[config.mk]
export PLATFORM = asap7
export DESIGN_NAME = csi2rx_raw10_b2p
export DESIGN_NICKNAME = d
export VERILOG_FILES = /design/src/rtl/csi2rx_raw10_b2p_pkg.sv /design/src/rtl/csi2rx_raw10_grp_unpack.sv /design/src/rtl/csi2rx_raw10_b2p.sv
export SDC_FILE = /design/constraint.sdc
export NUM_CORES = 1
export LEC_CHECK = 0
export ABC_CLOCK_PERIOD_IN_PS = 1070
export BUFFER_PORTS_ARGS = -buffer_cell BUFx2_ASAP7_75t_R
export CORE_ASPECT_RATIO = 1.5
export CORE_UTILIZATION = 50
export CORNER = TC
export CTS_BUF_LIST = BUFx8_ASAP7_75t_R BUFx16f_ASAP7_75t_R
export DETAILED_ROUTE_END_ITERATION = 8
export PLACE_DENSITY = 0.7
export SLEW_MARGIN = 5
export SYNTH_ARGS = -nofsm -noshare
export SYNTH_HDL_FRONTEND = slang
export SYNTH_SLANG_ARGS = --single-unit
[constraint.sdc]
# times in ps, capacitances in fF
create_clock -name clk -period 1070 [get_ports clk]
set_input_delay 107 -clock clk [delete_from_list [all_inputs] [get_ports clk]]
set_output_delay 107 -clock clk [all_outputs]
set_load 1 [all_outputs]
[src/rtl/csi2rx_raw10_b2p_pkg.sv]
// Shared definitions for the CSI-2 RX RAW10 / YUV420-10b byte-to-pixel path:
// state encodings, group geometry, RAW10 data-type code and a byte-mask helper.
package csi2rx_raw10_b2p_pkg;

    typedef enum logic [1:0] {
        ST_IDLE   = 2'd0,
        ST_ACTIVE = 2'd1,
        ST_FLUSH  = 2'd2
    } b2p_state_e;

    localparam int         RAW10_GRP_BYTES = 5;
    localparam int         RAW10_GRP_PIX   = 4;
    localparam int         RAW10_GRP_BITS  = 40;
    localparam logic [5:0] DT_RAW10        = 6'h2B;

    // Keeps the low nbytes bytes of a payload dword; the rest become zero padding.
    function automatic logic [31:0] dw_byte_mask(input logic [2:0] nbytes);
        logic [31:0] mask;
        case (nbytes)
            3'd0:    mask = 32'h0000_0000;
            3'd1:    mask = 32'h0000_00FF;
            3'd2:    mask = 32'h0000_FFFF;
            3'd3:    mask = 32'h00FF_FFFF;
            default: mask = 32'hFFFF_FFFF;
        endcase
        return mask;
    endfunction

endpackage

[src/rtl/csi2rx_raw10_grp_unpack.sv]
// Combinational RAW10 group unpacker: five payload bytes in, four 10-bit pixels out.
// Shared with the YUV420-10b path, which uses the same 5-byte packing.
module csi2rx_raw10_grp_unpack
    import csi2rx_raw10_b2p_pkg::*;
(
    input  logic [39:0] grp_i,
    output logic [39:0] pix_o
);

    // Pixel k takes byte k as its eight MSBs and two LSBs from the shared fifth byte.
    always_comb begin
        pix_o = 40'd0;
        for (int k = 0; k < RAW10_GRP_PIX; k++) begin
            pix_o[k*10 +: 10] = {grp_i[k*8 +: 8], grp_i[32 + 2*k +: 2]};
        end
    end

endmodule

[src/rtl/csi2rx_raw10_b2p.sv]
// CSI-2 RX RAW10 byte-to-pixel unpacker: 32-bit payload dwords in, 4-pixel groups out.
// Optional build macro CSI2RX_B2P_ERR_CNT_EN adds a saturating wc_err counter.
module csi2rx_raw10_b2p
    import csi2rx_raw10_b2p_pkg::*;
#(
    parameter int WC_W      = 16,
    parameter int ACC_BYTES = 8
) (
    input  logic            clk,
    input  logic            rst_n,
    input  logic            pkt_sop_i,
    input  logic [WC_W-1:0] pkt_wc_i,
    input  logic [31:0]     dw_i,
    input  logic            dw_vld_i,
    output logic            dw_rdy_o,
    output logic [39:0]     pix_data_o,
    output logic            pix_vld_o,
    input  logic            pix_rdy_i,
    output logic            pix_eop_o,
    output logic            wc_err_o
`ifdef CSI2RX_B2P_ERR_CNT_EN
    ,
    input  logic            err_cnt_clr_i,
    output logic [7:0]      err_cnt_o
`endif
);

    localparam int         ACC_W    = ACC_BYTES * 8;
    localparam logic [3:0] GRP_FILL = 4'(RAW10_GRP_BYTES);

    b2p_state_e       state_q, state_d;
    logic [ACC_W-1:0] acc_q, acc_d;
    logic [3:0]       fill_q, fill_d;
    logic [WC_W-1:0]  bl_q, bl_d;
    logic [39:0]      pix_data_q, pix_data_d;
    logic             pix_vld_q, pix_vld_d;
    logic             pix_eop_q, pix_eop_d;
    logic             wc_err_q, wc_err_d;

    logic             out_free_s, abort_s, wc_nz_s, wc_odd_s;
    logic             pop_old_s, pop_new_s, dw_rdy_s, accept_s;
    logic [3:0]       fill_ap_s, fill_in_s, fill_nx_s;
    logic [ACC_W-1:0] acc_ap_s, acc_in_s, acc_nx_s;
    logic [2:0]       take_s;
    logic [WC_W-1:0]  bl_in_s;
    logic [39:0]      grp_src_s, grp_pix_s;

    // Accumulator arithmetic: retire a complete group first, then append the accepted
    // dword; a group completed by this dword is popped now so it shows one clock later.
    always_comb begin
        out_free_s = !pix_vld_q || pix_rdy_i;
        abort_s    = pkt_sop_i && (state_q != ST_IDLE);
        wc_nz_s    = (pkt_wc_i != {WC_W{1'b0}});
        wc_odd_s   = ((pkt_wc_i % WC_W'(RAW10_GRP_BYTES)) != {WC_W{1'b0}});
        pop_old_s  = (state_q == ST_ACTIVE) && (fill_q >= GRP_FILL) && out_free_s;
        if (pop_old_s) begin
            fill_ap_s = fill_q - GRP_FILL;
            acc_ap_s  = acc_q >> RAW10_GRP_BITS;
        end else begin
            fill_ap_s = fill_q;
            acc_ap_s  = acc_q;
        end
        if (bl_q >= WC_W'(4)) begin
            take_s = 3'd4;
        end else begin
            take_s = bl_q[2:0];
        end
        dw_rdy_s = (state_q == ST_ACTIVE) && (bl_q != {WC_W{1'b0}}) && (fill_ap_s <= 4'd4);
        accept_s = dw_rdy_s && dw_vld_i;
        if (accept_s) begin
            acc_in_s  = acc_ap_s | (ACC_W'(dw_i & dw_byte_mask(take_s)) << {fill_ap_s, 3'b000});
            fill_in_s = fill_ap_s + {1'b0, take_s};
            bl_in_s   = bl_q - WC_W'(take_s);
        end else begin
            acc_in_s  = acc_ap_s;
            fill_in_s = fill_ap_s;
            bl_in_s   = bl_q;
        end
        pop_new_s = (state_q == ST_ACTIVE) && !pop_old_s && (fill_in_s >= GRP_FILL) && out_free_s;
        if (pop_new_s) begin
            grp_src_s = acc_in_s[39:0];
            acc_nx_s  = acc_in_s >> RAW10_GRP_BITS;
            fill_nx_s = fill_in_s - GRP_FILL;
        end else begin
            grp_src_s = acc_q[39:0];
            acc_nx_s  = acc_in_s;
            fill_nx_s = fill_in_s;
        end
    end

    csi2rx_raw10_grp_unpack u_unpack (
        .grp_i (grp_src_s),
        .pix_o (grp_pix_s)
    );

    // FSM state register.
    always_ff @(posedge clk or negedge rst_n) begin
        if (!rst_n) begin
            state_q <= ST_IDLE;
        end else begin
            state_q <= state_d;
        end
    end

    // FSM next-state logic; a new sop outside IDLE restarts the packet.
    always_comb begin
        state_d = state_q;
        case (state_q)
            ST_IDLE: begin
                if (pkt_sop_i && wc_nz_s) begin
                    state_d = ST_ACTIVE;
                end else begin
                    state_d = ST_IDLE;
                end
            end
            ST_ACTIVE: begin
                if (abort_s) begin
                    state_d = wc_nz_s ? ST_ACTIVE : ST_IDLE;
                end else if ((bl_in_s == {WC_W{1'b0}}) && (fill_nx_s < GRP_FILL)) begin
                    state_d = ST_FLUSH;
                end else begin
                    state_d = ST_ACTIVE;
                end
            end
            ST_FLUSH: begin
                if (abort_s) begin
                    state_d = wc_nz_s ? ST_ACTIVE : ST_IDLE;
                end else if ((fill_q == 4'd0) || out_free_s) begin
                    state_d = ST_IDLE;
                end else begin
                    state_d = ST_FLUSH;
                end
            end
            default: state_d = ST_IDLE;
        endcase
    end

    // FSM output logic: accumulator, byte budget, output register and error pulse.
    always_comb begin
        acc_d      = acc_q;
        fill_d     = fill_q;
        bl_d       = bl_q;
        pix_data_d = pix_data_q;
        pix_vld_d  = pix_vld_q && !pix_rdy_i;
        pix_eop_d  = pix_eop_q;
        wc_err_d   = 1'b0;
        if (abort_s) begin
            acc_d      = {ACC_W{1'b0}};
            fill_d     = 4'd0;
            bl_d       = pkt_wc_i;
            pix_data_d = 40'd0;
            pix_vld_d  = 1'b0;
            pix_eop_d  = 1'b0;
            wc_err_d   = 1'b1;
        end else begin
            case (state_q)
                ST_IDLE: begin
                    if (pkt_sop_i) begin
                        bl_d     = pkt_wc_i;
                        wc_err_d = wc_nz_s && wc_odd_s;
                    end else begin
                        bl_d     = bl_q;
                    end
                end
                ST_ACTIVE: begin
                    acc_d  = acc_nx_s;
                    fill_d = fill_nx_s;
                    bl_d   = bl_in_s;
                    if (pop_old_s || pop_new_s) begin
                        pix_data_d = grp_pix_s;
                        pix_vld_d  = 1'b1;
                        pix_eop_d  = (bl_in_s == {WC_W{1'b0}}) && (fill_nx_s == 4'd0);
                    end else begin
                        pix_data_d = pix_data_q;
                    end
                end
                ST_FLUSH: begin
                    // Upper accumulator bytes are always zero, so the tail is already padded.
                    if ((fill_q != 4'd0) && out_free_s) begin
                        acc_d      = {ACC_W{1'b0}};
                        fill_d     = 4'd0;
                        pix_data_d = grp_pix_s;
                        pix_vld_d  = 1'b1;
                        pix_eop_d  = 1'b1;
                        wc_err_d   = 1'b1;
                    end else begin
                        acc_d      = acc_q;
                    end
                end
                default: begin
                    acc_d  = {ACC_W{1'b0}};
                    fill_d = 4'd0;
                end
            endcase
        end
    end

    // Datapath and output registers.
    always_ff @(posedge clk or negedge rst_n) begin
        if (!rst_n) begin
            acc_q      <= {ACC_W{1'b0}};
            fill_q     <= 4'd0;
            bl_q       <= {WC_W{1'b0}};
            pix_data_q <= 40'd0;
            pix_vld_q  <= 1'b0;
            pix_eop_q  <= 1'b0;
            wc_err_q   <= 1'b0;
        end else begin
            acc_q      <= acc_d;
            fill_q     <= fill_d;
            bl_q       <= bl_d;
            pix_data_q <= pix_data_d;
            pix_vld_q  <= pix_vld_d;
            pix_eop_q  <= pix_eop_d;
            wc_err_q   <= wc_err_d;
        end
    end

    assign dw_rdy_o   = dw_rdy_s;
    assign pix_data_o = pix_data_q;
    assign pix_vld_o  = pix_vld_q;
    assign pix_eop_o  = pix_eop_q;
    assign wc_err_o   = wc_err_q;

`ifdef CSI2RX_B2P_ERR_CNT_EN
    logic [7:0] err_cnt_q, err_cnt_d;

    // Error counter next value: clear wins, increment saturates at 255.
    always_comb begin
        if (err_cnt_clr_i) begin
            err_cnt_d = 8'd0;
        end else if (wc_err_q && (err_cnt_q != 8'hFF)) begin
            err_cnt_d = err_cnt_q + 8'd1;
        end else begin
            err_cnt_d = err_cnt_q;
        end
    end

    // Error counter register.
    always_ff @(posedge clk or negedge rst_n) begin
        if (!rst_n) begin
            err_cnt_q <= 8'd0;
        end else begin
            err_cnt_q <= err_cnt_d;
        end
    end

    assign err_cnt_o = err_cnt_q;
`endif

endmodule

==> results of run 1 <==
-- worst reg2reg max path, stage by stage (launching register included) --
cell,delay (ps)
DFFASRHQNx1,75
INVx1,38
OR3x1,37
AOI21x1,19
BUFx6f,36
XOR2x2,157
OR3x1,32
INVx1,14
FAx1,71
OA211x2,53
AO21x1,28
OA211x2,44
OR3x1,33
BUFx6f,34
NAND2x2,129
OAI22x1,60
-- metrics by stage --
stage               instances  instance area (sq um)  utilization [%]  power, uW
floorplan                1315                    160                -        552
global placement         1485                    164             54.0        610
detailed placement       1485                    164             54.0        612
CTS                      1515                    171             56.2        797
global route             1515                    171             56.2        825
finish                   1515                    171             56.2        799
-- state kept, by name, summed over array words and instances (netlist names) --
| register | cells |
|---|---|
| acc_q | 64 |
| bl_q | 16 |
| fill_q | 4 |
| pix_data_o | 40 |
| pix_eop_o | 1 |
| pix_vld_o | 1 |
| state_q | 2 |
| wc_err_o | 1 |
-- cell usage in the layout (no fill, tap or decap), drive strengths merged, types with 12 or more instances in the layout --
cell type,count
AND4,27
NAND2,83
INV,121
AND3,109
AO32,24
OAI22,77
OA21,58
AND2,63
DFFASRHQN,129
BUF,125
AO21,118
OA22,12
OAI21,24
XNOR2,20
TIEHI,129
AO221,32
AOI21,15
NOR2,60
OR3,33
OR2,20
-- cell usage after synthesis, drive strengths merged --
cell type,count
AO221,32
AO32,24
NAND2,83
OA21,58
TIEHI,1
AND2,63
OR2,20
AND4,27
MAJ,1
OR4,11
NOR3,3
AO31,2
AOI21,15
XOR2,6
NAND3,4
AO211,2
OA22,12
AOI22,11
NOR2,60
AO21,118
FA,1
DFFASRHQN,129
OA222,11
OR3,33
AND5,5
AOI221,3
OA211,6
OAI22,77
OA31,1
BUF,92
AND3,109
INV,112
OR5,2
XNOR2,20
OAI21,24
AOI211,9
-- routing by layer --
metal,vias up,track usage [%],wire length (microns)
M7,-,0,0
M6,0,0,0
M5,0,3.67,125
M4,87,1.99,292
M3,724,27.8,2160
M2,6933,22.7,1160
M1,4473,-,-
-- worst paths after layout --
check | start | end | slack, ps | depth (start not counted)
worst min register to register | pix_data_o[4] | pix_data_o[4] | 56 | 1
max in group asynchronous | rst_n | acc_q[46] | 851 | 2
worst min-delay path | rst_n | pix_eop_o | 41 | 1
worst max-delay path | state_q[1] | acc_q[46] | 192 | 15
min in group clk | pix_data_o[4] | pix_data_o[4] | 56 | 1
worst max register to register | state_q[1] | acc_q[46] | 192 | 15
-- power breakdown --
| part | leakage [uW] | switching [uW] | internal, uW |
|---|---|---|---|
| Sequential | 0.0195 | 34.0 | 158 |
| Combinational | 0.0933 | 231 | 192 |
| Clock | 0.00981 | 64.4 | 120 |
| Total | 0.123 | 329 | 470 |
-- kinds of logic after synthesis --
| logic type | after synthesis | synth area share [%] |
|---|---|---|
| AND/OR/NAND/NOR | 420 | 25.2 |
| AO/OA/AOI/OAI | 405 | 31.7 |
| buffers and inverters | 204 | 8.38 |
| flip-flops | 129 | 31.8 |
| XOR/XNOR | 26 | 2.72 |
| adder cells (fa/ha/maj) | 2 | 0.218 |
| other | 1 | 0.0284 |
-- final cells by class --
class	count	share of cell area (%)
Tap cell	158	2.70
Inverter	112	3.00
Timing Repair Buffer	104	4.63
Multi-Input combinational cell	853	53.9
Tie cell	129	3.30
Clock inverter	9	0.299
Sequential cell	129	28.6
Clock buffer	21	3.52
==> metrics.md, run 1 <==
| Metric | Value |
|---|---|
| Initial DRC count | 233 |
| Most common cell type on the critical path | OR3x1 |
| Pre-antenna DRT Iters | 6 |
| Syn Std Cell Area | 154 sq um |
| Overflow after GRT | 0 |
| Worst Path Required | 1134 ps |
| Synth top area share | 31.8% |
| Crit Path Category | flip-flop to flip-flop |
| Final hold violation count | 0 |
| Post-Synthesis Cells | 1187 |
| Footprint of the multi-input gates | 92.1 sq um |
| Vias | 12200 |
| Total CTS buffers | 17 |
| Hold Crit Class | input port to async pin |
| Mapped Avg Cell Area | 0.130 sq um |
| Proportion of layout cells with a drive suffix above 1 | 26.0% |
| Drt total wl | 3740 microns |
| TritonCTS clock tree | built |
| Chip Height | 23.5 microns |
| Nets | 1400 |
| Setup Buffers After CTS | 0 |
| Fmax | 1140 MHz |
| Post_cts resized | 0 |
| Total number of yosys warnings | 1 |
| CP arrival | 942 ps |
| Hold Buf Count CTS | 0 |
| CORE AREA | 304 sq um |
| Final Skew | 9.55 ps |
| Final worst path period need | 878 ps |
| Post-synthesis cell type count | 55 |
| Seq. cell area | 48.9 sq um |
| DR vias/cell | 8.06 |
| Pin count of the biggest net entering global routing | 93 |
| Final TNS setup | 0 ps |
| Worst-path cell chain | INVx1 > OR3x1 > AOI21x1 > BUFx6f > XOR2x2 > OR3x1 > INVx1 > FAx1 > OA211x2 > AO21x1 > OA211x2 > OR3x1 > BUFx6f > NAND2x2 > OAI22x1 |
| # port buffers | 96 |
| Dpl ws | 204 ps |
| N_diodes | 0 |
| Final Setup Violations | 0 |
| WP buf/inv | 4 |
| Initial core utilization | 50.6% |
| Core Rows | 79 |
| Worst-case clock buffer depth | 2 |
| Worst-Skew Late Latency | 82 ps |
| Startpoint types | flip-flop |
| Fin worst setup slack | 192 ps |
| First-pass GRT wire length | 5720 microns |
| Yosys top cell by area | DFFASRHQNx1 |
| Routed Antenna Nets | 0 |
| RSZ-0062 raised after global routing | false |
| Worst-path clk slew | 12 ps |
| Routability cong. | 0.585 |
| Register area share after synthesis | 31.8% |
| Crit-path slowest cell | NAND2x2 |
| Relative slew slack | 18.9% |
| VDD IR max | 0.00177 V |
| Synthesized flop and latch total | 129 |
| Max Slew Vio Count | 0 |
| Drt wl/cell | 2.47 microns |
| Area contributors post-synth | DFFASRHQNx1 (32%), OAI22x1 (7.3%), AO21x1 (6.7%) |
| # IOs | 97 |
| Max cap viols | 0 |
| LEAKAGE | 0.123 uW |
| Worst-Margin Slew | 260 ps |
| Layout fillers | 1700 |
| Hold_ws | 40.9 ps |
| GRT Total Usage | 11.7% |
| Layout area overhead | 11.0% |
| Peak fanout along the critical path | 92 |
| Worst setup EP type | flip-flop |
| Critical path's largest stage delay | 121 ps |
| Status | finished clean |
| Die area | 383 sq um |
| Dpl hpwl | 2710 microns |
| PD cells | 4680 nW/um^2 |
| Top delay family on crit path | simple AND/OR/NAND/NOR gates |
| Die W | 16.3 microns |
| Clk sinks | 129 |
| Vias in the first global route | 10900 |
| Clk root buf | BUFx8 |
| Post-route DRC violation count | 0 |
| CTS H-tree lvls | 4 |
| Period utilisation layout | 82.1% |
Note: power is estimated with default switching activity, not from simulation.
==> inputs of run 2 (changes only) <==
Settings changed: ABC_CLOCK_PERIOD_IN_PS 1070 to 840.
Clock period 1070 ps to 840 ps, I/O delays scaled along.
==> run 2 against run 1 <==
Net effect:
- clock power grew 31%
- cell count up 0.40%
- non-clock buffer count up 4
- combinational power grew 28%
- total power rose by 28%
- via count shrank 1.0%
- first-iteration DRC count grew 76%
- sequential cell count stayed put
- maximum frequency up 16%
- count of clock-buffer cells in the layout unchanged
- largest cell class unchanged
==> metrics.md, run 2 (same netlist as run 1, synthesis figures left out) <==
| Metric | Value |
|---|---|
| N_diodes | 0 (unchanged) |
| Period utilisation layout | 89.9% (was 82.1%) |
| Overflow after GRT | 0 (unchanged) |
| Initial core utilization | 50.6% (unchanged) |
| TritonCTS clock tree | built (unchanged) |
| Drt wl/cell | 2.44 microns (was 2.47 microns) |
| Biggest register | acc_q (unchanged) |
| Initial DRC count | 411 (was 233) |
| Status | finished clean (unchanged) |
| GRT Total Usage | 11.7% (about the same) |
| Pin count of the biggest net entering global routing | 92 (was 93) |
| Final worst path period need | 755 ps (was 878 ps) |
| Clk root buf | BUFx8 (unchanged) |
| Proportion of layout cells with a drive suffix above 1 | 26.4% (was 26.0%) |
| Worst Path Required | 898 ps (was 1134 ps) |
| Final hold violation count | 0 (unchanged) |
| Post-route DRC violation count | 0 (unchanged) |
| LEAKAGE | 0.124 uW (was 0.123 uW) |
| Peak fanout along the critical path | 91 (was 92) |
| Vias in the first global route | 11000 (was 10900) |
| VDD IR max | 0.00230 V (was 0.00177 V) |
| Layout area overhead | 11.3% (was 11.0%) |
| Total CTS buffers | 17 (unchanged) |
| Design area | 171 sq um (about the same) |
| Post-Place Cell Area | 165 sq um (was 164 sq um) |
| Final Setup Violations | 0 (unchanged) |
| Most used routing layer | M3 (unchanged) |
| Hold_ws | 35.9 ps (was 40.9 ps) |
| CTS H-tree lvls | 4 (unchanged) |
| Core Rows | 79 (unchanged) |
| Max Slew Vio Count | 0 (unchanged) |
| Worst-case clock buffer depth | 2 (unchanged) |
| Worst setup EP type | flip-flop (unchanged) |
| Worst-Margin Slew | 264 ps (was 260 ps) |
| Number of flip-flops in the largest register | 64 (unchanged) |
| PD cells | 5980 nW/um^2 (was 4680 nW/um^2) |
| Fmax | 1320 MHz (was 1140 MHz) |
| Final Skew | 6.36 ps (was 9.55 ps) |
| Clk sinks | 129 (unchanged) |
| Final TNS setup | 0 ps (unchanged) |
| First-pass GRT wire length | 5740 microns (was 5720 microns) |
| CORE AREA | 304 sq um (unchanged) |
| Worst-path clk slew | 13 ps (was 12 ps) |
| Most frequent cells in the layout | DFFASRHQNx1 (129), TIEHIx1 (129), AO21x1 (117) (unchanged) |
| Routed Antenna Nets | 0 (unchanged) |
| Global routing usage on M2 | 22.2% (was 22.7%) |
| Crit Path Category | flip-flop to flip-flop (unchanged) |
| CP arrival | 813 ps (was 942 ps) |
| Fin cells | 1521 (was 1515) |
| Die W | 16.3 microns (unchanged) |
| Worst-path cell chain | INVx1 > OR3x1 > AOI21x1 > BUFx6f > XNOR2x2 > NOR2x1 > OA211x2 > AO21x1 > OA211x2 > OR3x1 > BUFx6f > NAND2x1 > OA21x2 > AND3x1 > AO21x1 (was INVx1 > OR3x1 > AOI21x1 > BUFx6f > XOR2x2 > OR3x1 > INVx1 > FAx1 > OA211x2 > AO21x1 > OA211x2 > OR3x1 > BUFx6f > NAND2x2 > OAI22x1) |
| RSZ-0062 raised after global routing | false (unchanged) |
| Nets | 1404 (was 1400) |
| Util after Layout | 56.4% (was 56.2%) |
| Dpl hpwl | 2730 microns (was 2710 microns) |
| WP buf/inv | 3 (was 4) |
| Drt total wl | 3710 microns (was 3740 microns) |
| Routability cong. | 0.571 (was 0.585) |
| Die area | 383 sq um (unchanged) |
| Max cap viols | 0 (unchanged) |
| DR vias/cell | 7.95 (was 8.06) |
| Startpoint types | flip-flop (unchanged) |
| Grt M3 use | 27.8% (about the same) |
| Setup Buffers After CTS | 0 (unchanged) |
| Critical path's largest stage delay | 99 ps (was 121 ps) |
| Crit-path slowest cell | XNOR2x2 (was NAND2x2) |
| Post_cts resized | 0 (unchanged) |
| Vias | 12100 (was 12200) |
| # IOs | 97 (unchanged) |
| Chip Height | 23.5 microns (unchanged) |
| Hold Crit Class | input port to async pin (unchanged) |
| Worst-Skew Late Latency | 80 ps (was 82 ps) |
| Pre-antenna DRT Iters | 4 (was 6) |
| Hold Buf Count CTS | 0 (unchanged) |
| Placed insts | 1489 (was 1485) |
| Relative slew slack | 17.4% (was 18.9%) |
| M4 usage | 2.80% (was 1.99%) |
| # port buffers | 96 (unchanged) |
| Top delay family on crit path | simple AND/OR/NAND/NOR gates (unchanged) |
## run 2: worst paths after layout
path	from	to	slack (ps)	cells after the start
setup reg to reg	state_q[1]	pix_data_o[16]	85	15
max in group asynchronous	rst_n	acc_q[63]	620	2
setup / recovery	state_q[1]	pix_data_o[16]	85	15
min in group clk	pkt_wc_i[5]	bl_q[5]	39	2
hold reg to reg	pix_data_o[9]	pix_data_o[9]	56	1
hold / removal	rst_n	pix_eop_o	36	1
## run 2: worst register-to-register path, stage by stage, from the launching register on
cell and delay, ps:
DFFASRHQNx1 74, INVx1 32, OR3x1 47, AOI21x1 28
BUFx6f 55, XNOR2x2 122, NOR2x1 31, OA211x2 38
AO21x1 27, OA211x2 43, OR3x1 53, BUFx6f 41
NAND2x1 74, OA21x2 26, AND3x1 24, AO21x1 17
## run 2: routing by layer
layer  part of all wire [%]  vias to the layer above  wire length [microns]
M1                        -                     4483                      -
M2                       30                     6812                   1130
M3                       58                      695                   2140
M4                      8.1                      101                    299
M5                      3.7                        0                    138
M6                        0                        0                      0
M7                        0                        -                      0
## run 2: final cells by class
| class | count | area [sq um] |
|---|---|---|
| fill | 1690 | 133 |
| multi-input combinational | 853 | 92.1 |
| sequential | 129 | 48.9 |
| timing repair buffer | 108 | 8.25 |
| clock buffer | 21 | 6.01 |
| tie | 129 | 5.64 |
| inverter | 112 | 5.12 |
| tap | 158 | 4.61 |
| clock inverter | 11 | 0.758 |
## run 2: metrics by stage
step | setup WS, ps | power (uW)
6_report | 84.9 | 1020
3_3_place_gp | 117 | 779
2_1_floorplan | 154 | 704
3_5_place_dp | 110 | 782
4_1_cts | 117 | 1020
5_1_grt | 70.5 | 1060
## run 2: where the power goes
group / total [uW] / internal [uW] / switching (uW)
clock: 241 / 154 / 86.5
combinational: 540 / 246 / 293
sequential: 244 / 201 / 43.0
==> inputs of run 3 (changes only) <==
Settings changed: ABC_AREA set to 1, CTS_BUF_LIST BUFx8_ASAP7_75t_R BUFx16f_ASAP7_75t_R to BUFx8_ASAP7_75t_R, PLACE_DENSITY 0.7 to 0.71.
==> run 3 against run 2 <==
Net effect:
- worst setup slack got worse by 80 ps
- synthesized area decreased by 5.0%
- sequential power decreased by 6%
- clock power decreased by 37%
- non-clock buffer count increased by 61
- global-route usage increased by 0.42 points
- die area decreased by 4.5%
- clock skew decreased by 1.5 ps
- cell count increased by 4.2%
- synthesized cell count decreased by 0.17%
- total power increased by 18%
- largest cell class unchanged
- sequential cell count unchanged
==> metrics.md, run 3 <==
| Metric | Value |
|---|---|
| Most used routing layer | M3 (unchanged) |
| Final hold violation count | 0 (unchanged) |
| Total number of yosys warnings | 1 (unchanged) |
| LEAKAGE | 0.119 uW (was 0.124 uW) |
| Register area share after synthesis | 33.5% (was 31.8%) |
| Worst Path Required | 884 ps (was 898 ps) |
| Synthesized flop and latch total | 129 (unchanged) |
| Die W | 16.0 microns (was 16.3 microns) |
| Count leader, synth | INVx1 (was DFFASRHQNx1) |
| Final Setup Violations | 0 (unchanged) |
| Hold Buf Count CTS | 0 (unchanged) |
| RSZ-0062 raised after global routing | true (was false) |
| First-pass GRT wire length | 5630 microns (was 5740 microns) |
| # port buffers | 96 (unchanged) |
| Pre-antenna DRT Iters | 4 (unchanged) |
| Vias in the first global route | 11100 (was 11000) |
| Design area | 169 sq um (was 171 sq um) |
| Final worst path period need | 835 ps (was 755 ps) |
| Vias | 11900 (was 12100) |
| N_diodes | 0 (unchanged) |
| Routability cong. | 0.573 (was 0.571) |
| Critical path's largest stage delay | 44 ps (was 99 ps) |
| Clk sinks | 129 (unchanged) |
| Synth top area share | 33.5% (was 31.8%) |
| Layout area overhead | 15.4% (was 11.3%) |
| Core Rows | 77 (was 79) |
| PD cells | 7150 nW/um^2 (was 5980 nW/um^2) |
| Worst-case clock buffer depth | 2 (unchanged) |
| Pin count of the biggest net entering global routing | 94 (was 92) |
| VDD IR max | 0.00296 V (was 0.00230 V) |
| Hold Crit Class | input port to flip-flop (was input port to async pin) |
| Initial DRC count | 398 (was 411) |
| M4 usage | 3.70% (was 2.80%) |
| Crit-path slowest cell | XOR2x2 (was XNOR2x2) |
| Commonest non-fill, non-tap cell in the layout | INVx1 |
| Proportion of layout cells with a drive suffix above 1 | 25.1% (was 26.4%) |
| Post-Place Cell Area | 163 sq um (was 165 sq um) |
| Dpl hpwl | 2630 microns (was 2730 microns) |
| Overflow after GRT | 0 (unchanged) |
| Top delay family on crit path | compound AO/OA/AOI/OAI gates (was simple AND/OR/NAND/NOR gates) |
| Fin cells | 1585 (was 1521) |
| Post-Synthesis Cells | 1185 (was 1187) |
| Worst setup EP type | flip-flop (unchanged) |
| Post-synthesis cell type count | 40 (was 55) |
| Fmax | 1200 MHz (was 1320 MHz) |
| Number of flip-flops in the largest register | 64 (unchanged) |
| Nets | 1472 (was 1404) |
| Worst-path clk slew | 16 ps (was 13 ps) |
| CTS H-tree lvls | 4 (unchanged) |
| Crit Path Category | input port to flip-flop (was flip-flop to flip-flop) |
| Status | finished clean (unchanged) |
| Final Skew | 4.85 ps (was 6.36 ps) |
| Placed insts | 1540 (was 1489) |
| GRT Total Usage | 12.2% (was 11.7%) |
| Mapped Avg Cell Area | 0.123 sq um (was 0.130 sq um) |
| Clk root buf | BUFx8 (unchanged) |
| Startpoint types | input port (was flip-flop) |
| Relative slew slack | 36.3% (was 17.4%) |
| Die area | 366 sq um (was 383 sq um) |
| Total CTS buffers | 17 (unchanged) |
| Layout fillers | 1623 (was 1690) |
| DR vias/cell | 7.53 (was 7.95) |
| Period utilisation layout | 99.4% (was 89.9%) |
| Routed Antenna Nets | 0 (unchanged) |
| Most frequent cells in the layout | INVx1 (199), AO21x1 (130), DFFASRHQNx1 (129), TIEHIx1 (129), NOR2x1 (94) (was DFFASRHQNx1 (129), TIEHIx1 (129), AO21x1 (117)) |
| Chip Height | 22.9 microns (was 23.5 microns) |
| CORE AREA | 290 sq um (was 304 sq um) |
| FFs w/ async S/R, synth | 100% (unchanged) |
| Post-route DRC violation count | 0 (unchanged) |
| Drt wl/cell | 2.29 microns (was 2.44 microns) |
| Yosys top cell by area | DFFASRHQNx1 (unchanged) |
| Drt total wl | 3620 microns (was 3710 microns) |
| Top_reg_cell synth | DFFASRHQNx1 (unchanged) |
| Max cap viols | 0 (unchanged) |
| # IOs | 97 (unchanged) |
| Most common cell type on the critical path | OAI21x1 |
| Peak fanout along the critical path | 5 (was 91) |
| Syn Std Cell Area | 146 sq um (was 154 sq um) |
| TritonCTS clock tree | built (unchanged) |
| Worst-Margin Slew | 204 ps (was 264 ps) |
| Biggest register | acc_q (unchanged) |
| Post-synth top cells | INVx1 (203), AO21x1 (130), DFFASRHQNx1 (129), NOR2x1 (95), AND2x2 (88) (was DFFASRHQNx1 (129), AO21x1 (118), AND3x1 (108), INVx1 (107), NAND2x1 (82)) |
| R2R Setup Slk | 100 ps (was 85 ps) |
| Initial core utilization | 50.5% (was 50.6%) |
| Grt M3 use | 27.9% (was 27.8%) |
| Max Slew Vio Count | 0 (unchanged) |
| Worst-Skew Late Latency | 66 ps (was 80 ps) |
| Global routing usage on M2 | 23.8% (was 22.2%) |
| Area contributors post-synth | DFFASRHQNx1 (33%), AO21x1 (7.8%), AO32x1 (6.9%) (was DFFASRHQNx1 (32%), OAI22x1 (7.3%), AO21x1 (6.7%)) |
| CP arrival | 878 ps (was 813 ps) |
| WP buf/inv | 9 (was 3) |
[run 3: changes by cell type in the layout (fill, tap and decap cells not counted), sizes merged, moves of 50 or more]
cell / before / now
AO22: 0 / 65
AO32: 24 / 86
OAI22: 77 / 10
NAND2: 83 / 33
INV: 123 / 228
BUF: 129 / 186
[run 3: cell families (layout without fill, tap and decap cells)]
logic type      count (synthesis)  in the layout  synth area share [%]
compound gates                416            416                  32.5
simple gates                  316            316                  20.4
buf+inv                       296            414                  10.7
flops                         129            129                  33.5
xor+xnor                       26             26                  2.87
fa+ha+maj                       1              1                 0.140
other cells                     1            129                0.0299
[run 3: cell type report]
class                   count  area, sq um  area share, %
multi-input cells         759         81.9           48.6
well taps                 154         4.49           2.66
clock inverters            15         1.14          0.675
inverters                 213         9.62           5.71
clock buffers              17         2.97           1.76
repair buffers            169         14.0           8.28
tie cells                 129         5.64           3.35
flip-flops and latches    129         48.9           29.0
[run 3: final timing paths]
check / start / end / cells past startpoint
setup / recovery: pkt_wc_i[15] / wc_err_o / 39
hold / removal: pkt_wc_i[15] / bl_q[15] / 2
setup reg to reg: state_q[0] / pix_eop_o / 22
hold reg to reg: pix_data_o[5] / pix_data_o[5] / 1
max in group asynchronous: rst_n / acc_q[19] / 2
min in group asynchronous: rst_n / pix_data_o[8] / 1
[run 3: layer usage]
layer	part of all wire [%]	routed length, microns	vias to the layer above
M3	56	2020	807
M4	10	378	91
M6	0	0	0
M2	30	1100	6574
M7	0	0	-
M1	-	-	4466
M5	3.2	117	0
[run 3: worst register-to-register path, stage delays in order (launching register included)]
cell         delay, ps
DFFASRHQNx1         68
INVx1               35
AND3x1              39
INVx1               11
AO21x1              32
AO21x1              29
XOR2x2              57
INVx1               21
OA211x2             50
AND2x2              37
AND3x1              22
XOR2x2              32
INVx1               20
NAND2x1             14
AND2x2              23
OA21x2              29
INVx2               10
BUFx3               64
AND2x2              49
INVx1                8
OA211x2             36
AO21x1              22
AO22x1              27
[run 3: through the flow]
stage                     utilization [%]  total power, uW  hold slack (ps)  setup slack (ps)  TNS [ps]
final                                58.2             1210             42.7              5.39         0
after floorplan                         -              874             56.2             -32.0     -32.0
after global placement               56.2             1020             58.9             -62.0     -62.0
after global routing                 58.2             1250             40.4             -27.2     -27.2
after CTS                            58.1             1200             41.2             0.478         0
after detailed placement             56.2             1030             58.9             -79.1     -79.1
[run 3: repair_timing]
action | in CTS | in global routing
endpoints found under the setup margin | 1 | 1
pin swaps | 37 | 36
resized for setup | 12 | 7
endpoints found under the hold margin | 0 | 0
setup buffers | 11 | 2
[run 3: where the power goes]
| part | switching (uW) | internal (uW) | leakage, uW |
|---|---|---|---|
| clock | 76.5 | 75.2 | 0.00529 |
| sequential | 28.5 | 201 | 0.0192 |
| combinational | 449 | 375 | 0.0941 |
| total | 554 | 651 | 0.119 |
